## config.mk

```make
export PLATFORM = ihp-sg13g2
export DESIGN_NAME = slice_writer
export DESIGN_NICKNAME = d
export VERILOG_FILES = /design/src/rtl/slice_writer_pkg.sv /design/src/rtl/slice_writer_addr_counter.sv /design/src/rtl/slice_writer.sv
export SDC_FILE = /design/constraint.sdc
export NUM_CORES = 1
export LEC_CHECK = 0
export BUFFER_PORTS_ARGS = -buffer_cell sg13g2_buf_2
export CORE_AREA = 25 25 103 122
export DETAILED_ROUTE_END_ITERATION = 8
export DIE_AREA = 0 0 128 147
export MAX_ROUTING_LAYER = Metal4
export PLACE_DENSITY = 0.75
export SYNTH_ARGS = -nofsm -noshare
export SYNTH_HDL_FRONTEND = slang
export SYNTH_SLANG_ARGS = --single-unit
```

## constraint.sdc

```tcl
create_clock -name clk -period 0.9 [get_ports clk]
set_input_delay 0.09 -clock clk [delete_from_list [all_inputs] [get_ports clk]]
set_output_delay 0.09 -clock clk [all_outputs]
set_load 0.05 [all_outputs]
```

## src/rtl/slice_writer_pkg.sv

```systemverilog
// Shared definitions for the slice write-back path: FSM encoding and frame geometry.
// Imported by the writer top and the slice address counter.
package slice_writer_pkg;

    typedef enum logic [1:0] {
        ST_IDLE  = 2'd0,
        ST_WRITE = 2'd1,
        ST_DRAIN = 2'd2,
        ST_DONE  = 2'd3
    } state_e;

    localparam int unsigned SW_N         = 6;
    localparam int unsigned SW_W         = 25;
    localparam int unsigned SW_FRAME_LEN = 1 << SW_N;

endpackage

```

## src/rtl/slice_writer_addr_counter.sv

```systemverilog
// N-bit slice address counter with synchronous load and increment.
// co_o flags the all-ones address, i.e. the last slice of a frame.
module slice_addr_counter #(
    parameter int unsigned N = 6
) (
    input  logic         clk,
    input  logic         reset_n,
    input  logic         inc_i,
    input  logic         load_i,
    input  logic [N-1:0] load_data_i,
    output logic [N-1:0] cnt_o,
    output logic         co_o
);

    localparam logic [N-1:0] CNT_ONE = {{(N-1){1'b0}}, 1'b1};

    logic [N-1:0] cnt_q;
    logic [N-1:0] cnt_d;

    // Load wins over increment; the increment wraps modulo 2^N.
    always_comb begin
        cnt_d = cnt_q;
        if (load_i) begin
            cnt_d = load_data_i;
        end else if (inc_i) begin
            cnt_d = cnt_q + CNT_ONE;
        end
    end

    always_ff @(posedge clk or negedge reset_n) begin
        if (!reset_n) begin
            cnt_q <= '0;
        end else begin
            cnt_q <= cnt_d;
        end
    end

    assign cnt_o = cnt_q;
    assign co_o  = &cnt_q;

endmodule

```

## src/rtl/slice_writer.sv

```systemverilog
// Writes one frame of 2^N slices from a valid/ready stream to sequential memory
// addresses through a single-entry output register, then pulses done.
module slice_writer
    import slice_writer_pkg::*;
#(
    parameter int unsigned N = SW_N,
    parameter int unsigned W = SW_W
) (
    input  logic         clk,
    input  logic         reset_n,
    input  logic         start,
    input  logic         in_valid,
    input  logic [W-1:0] in_data,
    output logic         in_ready,
    output logic         wr_en,
    output logic [N-1:0] wr_addr,
    output logic [W-1:0] wr_data,
    input  logic         wr_ready,
    output logic         busy,
    output logic         done,
    output logic [1:0]   dbg_state_o
);

    // Handshakes: a transfer happens on a rising edge where valid and ready are
    // both high; in_valid/in_data come from upstream, in_ready is ours; wr_en
    // and wr_addr/wr_data stay put until the memory raises wr_ready.

    localparam logic [N-1:0] ADDR_ZERO = '0;

    state_e       state_q;
    logic         wr_en_q;
    logic [N-1:0] wr_addr_q;
    logic [W-1:0] wr_data_q;
    logic         busy_q;
    logic         done_q;

    logic [N-1:0] cnt;
    logic         cnt_co;
    logic         cnt_load;
    logic         in_accept;
    logic         wr_accept;

    // The output register can take a new slice when empty or draining this cycle.
    assign in_ready  = (state_q == ST_WRITE) && (!wr_en_q || wr_ready);
    assign in_accept = in_valid && in_ready;
    assign wr_accept = wr_en_q && wr_ready;
    assign cnt_load  = (state_q == ST_IDLE) && start;

    slice_addr_counter #(
        .N (N)
    ) u_addr_cnt (
        .clk         (clk),
        .reset_n     (reset_n),
        .inc_i       (in_accept),
        .load_i      (cnt_load),
        .load_data_i (ADDR_ZERO),
        .cnt_o       (cnt),
        .co_o        (cnt_co)
    );

    always_ff @(posedge clk or negedge reset_n) begin
        if (!reset_n) begin
            state_q   <= ST_IDLE;
            wr_en_q   <= 1'b0;
            wr_addr_q <= '0;
            wr_data_q <= '0;
            busy_q    <= 1'b0;
            done_q    <= 1'b0;
        end else begin
            done_q <= 1'b0;
            case (state_q)
                ST_IDLE: begin
                    if (start) begin
                        state_q <= ST_WRITE;
                        busy_q  <= 1'b1;
                    end
                end
                ST_WRITE: begin
                    if (in_accept) begin
                        wr_en_q   <= 1'b1;
                        wr_addr_q <= cnt;
                        wr_data_q <= in_data;
                        if (cnt_co) begin
                            state_q <= ST_DRAIN;
                        end
                    end else if (wr_accept) begin
                        wr_en_q <= 1'b0;
                    end
                end
                ST_DRAIN: begin
                    // Last slice is in the output register; finish once it lands.
                    if (wr_accept) begin
                        wr_en_q <= 1'b0;
                        state_q <= ST_DONE;
                        done_q  <= 1'b1;
                    end
                end
                ST_DONE: begin
                    state_q <= ST_IDLE;
                    busy_q  <= 1'b0;
                end
                default: begin
                    state_q <= ST_IDLE;
                end
            endcase
        end
    end

    assign wr_en       = wr_en_q;
    assign wr_addr     = wr_addr_q;
    assign wr_data     = wr_data_q;
    assign busy        = busy_q;
    assign done        = done_q;
    assign dbg_state_o = state_q;

endmodule

```

==> flow_metrics.env, run 1 <==
export IMPL_die_w_um=128
export IMPL_grt_pass1_wl_mm=9.47
export IMPL_clk_path_buf_depth=2
export IMPL_drv_fanout=0
export IMPL_post_route_period_util=1.02
export IMPL_coreArea_um2=7300
export IMPL_outcome="finished with violations"
export IMPL_regArea_um2=2060
export IMPL_path_class="reg -> out"
export IMPL_grt_max_degree=9
export IMPL_cp_arrival_ns=0.83
export IMPL_gr_total_overflow=0
export IMPL_post_place_ws_ns=-0.0231
export IMPL_nFillCells=375
export IMPL_violations="negative setup slack"
export IMPL_n_antenna_cell=0
export IMPL_holdPathEnd="done"
export IMPL_fin_util=0.575
export IMPL_hp_start="wr_ready"
export IMPL_syn_to_final_growth_pct=32.2
export IMPL_crit_chain="nand2b_2 > buf_2 > nor2_2 > buf_8"
export IMPL_p_leak_uw=0.225
export IMPL_max_cap_violations=0
export IMPL_finalNonFillerCells=234
export IMPL_nets=260
export IMPL_ir_worst_vdd_uv=5650
export IMPL_vias=1233
export IMPL_routed_wl_metal3_mm=2.43
export IMPL_skew_ns=0.00428
export IMPL_final_common_cell="buf_2"
export IMPL_dpl_hpwl_mm=5.16
export IMPL_reg2reg_setup_slack_ns=0
export IMPL_drt_metal2_wl_mm=3.87
export IMPL_numPortBuffers=66
export IMPL_grt_use_total=0.0658
export IMPL_grt_pass1_vias=1353
export IMPL_cp_start_kind="flop"
export IMPL_cts_root_buf="buf_4"
export IMPL_slew_headroom=0.909
export IMPL_finalMaxSlewViolations=0
export IMPL_ys_ff_latch=42
export IMPL_rsz0062_at_grt="yes"
export IMPL_clkSinkCount=42
export IMPL_ys_seq_area_frac=0.648
export IMPL_drc_errors=0
export IMPL_fp_dieH_um=147
export IMPL_dieArea_um2=18800
export IMPL_routed_wl_mm=6.34
export IMPL_setup_viol=3
export IMPL_fmax_ghz=1.09
export IMPL_syn_nets=156
export IMPL_cts_hold_buf=0
export IMPL_drt_initial_drc_count=75
export IMPL_io_pins=67
export IMPL_netlist_instances=126
export IMPL_yosysWarnings=1
export IMPL_dr_pass1_iters=4
export IMPL_tightest_slew_ns=0.228
export IMPL_synth_area_um2=3180
export IMPL_top_layer="Metal4"
export IMPL_worst_slack_ns=-0.0171
export IMPL_avgSynthCellArea_um2=25.2
export IMPL_multiInputGateArea_um2=1000
export IMPL_fin_setup_tns_ns=-0.0183
export IMPL_drive_above_1_share=0.410
export IMPL_clock_latency_ns=0.22
export IMPL_antenna_left=0
export IMPL_dr_wl_metal4_um=38
export IMPL_rr_worst_depth=5
export IMPL_htree_levels=3
export IMPL_cp_data_required_time_ns=0.81
export IMPL_gp_congestion=0.712
export IMPL_path_clk_slew_ns=0.04
export IMPL_numCtsBuffers=9
export IMPL_dpl_cell_count=214
export IMPL_hp_class="in -> reg"
export IMPL_cts_tree="done"
export IMPL_wire_per_inst_um=27.1
export IMPL_worstPathMaxFanout=3
export IMPL_initial_utilization=0.435
export IMPL_rows=25
export IMPL_finalHoldViolations=0
export IMPL_antenna_found_initial=0
export IMPL_drt_vias_per_instance=5.27
export IMPL_synth_cell_types=25
export IMPL_whs_path_depth=3
export IMPL_min_period_ns=0.917
export IMPL_cpPeakStageDelay_ns=0.20
export IMPL_critPathSlowestCell="dfrbpq_2"
export IMPL_power_density_nw_per_um2=1620
export IMPL_r2r_start="u_addr_cnt.cnt_o[2]"
export IMPL_layout_common_cells="buf_2 (69), dfrbpq_1 (39), mux2_1 (29)"
export IMPL_tap_cell_count=0
export IMPL_r2r_end="dbg_state_o[0]"
export IMPL_crit_path_end_kind="primary output"
cell type report:
class / count / share of cell area
flip-flops and latches: 42 / 0.491
multi-input cells: 75 / 0.239
clock inverters: 6 / 0.00778
inverters: 4 / 0.00519
clock buffers: 9 / 0.0311
repair buffers: 98 / 0.226
cells by family after synthesis:
group / synth area share
compound gates: 0.0274
xor+xnor: 0.0183
buf+inv: 0.0394
flops: 0.648
mux: 0.172
simple gates: 0.0949
worst max-delay path by stage:
stage,startpoint,to,slack (ns),cells after the start
2_1_floorplan,dbg_state_o[1],dbg_state_o[0],-0.1,5
3_3_place_gp,dbg_state_o[0],wr_data[22],0.003,5
3_5_place_dp,dbg_state_o[0],wr_data[14],-0.02,5
4_1_cts,dbg_state_o[0],wr_data[20],-0.03,5
5_1_grt,dbg_state_o[0],wr_data[22],-0.07,5
6_report,dbg_state_o[1],in_ready,-0.02,4
critical path: cells and delay by family, from the launching register on:
family	cells	cell delay (ns)
flip-flops	1	0.20
buffers and inverters	2	0.20
AND/OR/NAND/NOR	2	0.20
stage by stage:
step | area, um2 | hold WS, ns | total power (uW)
finish | 4200 | 0.0405 | 6820
global route | 4200 | 0.0309 | 7140
CTS | 4120 | 0.0301 | 6810
detailed placement | 3900 | 0.268 | 5970
global placement | 3900 | 0.263 | 5940
floorplan | 3230 | 0.172 | 5250
report_power, final:
part	internal [uW]	total, uW	switching [uW]
Clock	387	793	406
Sequential	3390	3590	207
Combinational	939	2440	1500
sequential cells by signal (all words and copies together), names as in the netlist:
signal and count:
wr_addr 6, busy 1, wr_data 25, wr_en 1
dbg_state_o 2, done 1, u_addr_cnt.cnt_o 6
per-layer routing:
layer / track usage / vias up
Metal1: - / 685
Metal2: 0.130 / 542
Metal3: 0.0669 / 6
Metal4: 0 / 0
Metal5: - / -
synthesized netlist by cell type, drive strengths merged:
cell type	instances	share of area
nand3	3	0.0086
nor2	6	0.014
xnor2	3	0.014
a21o	1	0.0040
nand3b	1	0.0040
a21oi	3	0.0086
dfrbpq	42	0.65
nand4	2	0.0069
nor2b	2	0.0069
or3	1	0.0040
mux2	30	0.17
o21ai	4	0.011
inv	4	0.0069
nor3	2	0.0057
nand2b	6	0.019
nand2	7	0.016
nor4	2	0.010
xor2	1	0.0046
buf	5	0.033
a22oi	1	0.0034
timing repair:
item,in CTS,in global routing
gates cloned,0,0
endpoints found under the setup margin,28,42
setup buffers,4,1
resized for setup,6,10
pin swaps,0,2
(Power assumes the default switching activity.)
==> run 2, diff against run 1 <==
--- a/config.mk
+++ b/config.mk
@@ -11,6 +11,7 @@
 export DIE_AREA = 0 0 128 147
 export MAX_ROUTING_LAYER = Metal4
 export PLACE_DENSITY = 0.75
+export SKIP_CTS_REPAIR_TIMING = 1
 export SYNTH_ARGS = -nofsm -noshare
 export SYNTH_HDL_FRONTEND = slang
 export SYNTH_SLANG_ARGS = --single-unit
==> flow_metrics.env, run 2 (synthesis results as in run 1) <==
export IMPL_syn_to_final_growth_pct=30.5
export IMPL_hold_ws_ns=0.0506
export IMPL_rows=25
export IMPL_gr_total_overflow=0
export IMPL_grt_pass1_vias=1331
export IMPL_worstPathMaxFanout=3
export IMPL_rsz0062_at_grt="yes"
export IMPL_dpl_cell_count=214
export IMPL_gp_congestion=0.712
export IMPL_path_class="reg -> reg"
export IMPL_antenna_left=0
export IMPL_place_area_um2=3900
export IMPL_cts_root_buf="buf_4"
export IMPL_numCtsBuffers=9
export IMPL_die_w_um=128
export IMPL_skew_ns=0.00485
export IMPL_dpl_hpwl_mm=5.16
export IMPL_largest_register_ffs=25
export IMPL_finalHoldViolations=0
export IMPL_fp_dieH_um=147
export IMPL_final_common_cell="buf_2"
export IMPL_n_antenna_cell=0
export IMPL_slew_headroom=0.909
export IMPL_path_clk_slew_ns=0.04
export IMPL_grt_max_degree=9
export IMPL_wire_per_inst_um=27.4
export IMPL_initial_utilization=0.435
export IMPL_htree_levels=3
export IMPL_max_cap_violations=0
export IMPL_nets=257
export IMPL_vias=1222
export IMPL_fmax_ghz=1.08
export IMPL_numPortBuffers=66
export IMPL_hp_start="wr_ready"
export IMPL_r2r_start="u_addr_cnt.cnt_o[2]"
export IMPL_post_route_period_util=1.03
export IMPL_grt_use_total=0.0649
export IMPL_setup_viol=15
export IMPL_fin_setup_tns_ns=-0.182
export IMPL_finalNonFillerCells=231
export IMPL_power_density_nw_per_um2=1630
export IMPL_worst_slack_ns=-0.0293
export IMPL_routed_wl_mm=6.34
export IMPL_dr_pass1_iters=4
export IMPL_hp_class="in -> reg"
export IMPL_drive_above_1_share=0.416
export IMPL_clkSinkCount=42
export IMPL_cp_arrival_ns=1.04
export IMPL_min_period_ns=0.929
export IMPL_cp_data_required_time_ns=1.01
export IMPL_antenna_found_initial=0
export IMPL_clock_latency_ns=0.22
export IMPL_clk_path_buf_depth=2
export IMPL_layout_common_cells="buf_2 (70), dfrbpq_1 (39), mux2_1 (29)"
export IMPL_final_area_um2=4140
export IMPL_drc_errors=0
export IMPL_cp_start_kind="flop"
export IMPL_violations="negative setup slack"
export IMPL_drv_fanout=0
export IMPL_post_place_ws_ns=-0.0231
export IMPL_dieArea_um2=18800
export IMPL_crit_path_end_kind="flop"
export IMPL_drt_vias_per_instance=5.29
export IMPL_p_leak_uw=0.226
export IMPL_drt_initial_drc_count=74
export IMPL_ir_worst_vdd_uv=6430
export IMPL_coreArea_um2=7300
export IMPL_cts_tree="done"
export IMPL_crit_start="u_addr_cnt.cnt_o[2]"
export IMPL_tap_cell_count=0
export IMPL_io_pins=67
export IMPL_outcome="finished with violations"
export IMPL_tightest_slew_ns=0.227
export IMPL_finalMaxSlewViolations=0
export IMPL_grt_pass1_wl_mm=9.32
run 2: cell types whose count changed in the layout (fill, tap and decap cells not counted), sizes merged:
cell / change
buf: -3
run 2: power by group:
part / switching (uW) / internal (uW) / total (uW)
combinational: 1490 / 892 / 2380
sequential: 209 / 3390 / 3600
clock: 404 / 387 / 791
run 2: worst max-delay path, stage by stage, from the launching register on:
cell and delay [ns]:
dfrbpq_1 0.19, nand4_1 0.12, buf_2 0.11, nor4_2 0.12
nand3_1 0.14, a21o_1 0.14
run 2: final cells by class:
class	instances	area [um2]
fill	380	3160
sequential	42	2060
multi-input combinational	75	1020
timing repair buffer	95	878
clock buffer	9	131
clock inverter	6	32.7
inverter	4	21.8
run 2: through the flow:
| step | util | power [uW] |
|---|---|---|
| after floorplan | - | 5250 |
| final | 0.567 | 6770 |
| after global placement | 0.534 | 5940 |
| after CTS | 0.557 | 6760 |
| after detailed placement | 0.534 | 5970 |
| after global routing | 0.567 | 7080 |
run 2: path summary, 6_finish.rpt:
check                      cells after the start  slack, ns             end
min in group asynchronous                      1       0.12     wr_data[17]
hold reg to reg                                2       0.29      wr_addr[3]
setup reg to reg                               5      -0.03  dbg_state_o[0]
hold / removal                                 3       0.05            done
setup / recovery                               5      -0.03  dbg_state_o[0]
max in group asynchronous                      3       0.48     wr_data[13]
run 2: metal layers:
layer	GRT usage	wire length (um)	vias to the layer above
Metal2	0.128	3890	538
Metal1	-	-	678
Metal4	0	54	0
Metal5	-	0	-
Metal3	0.0665	2400	6
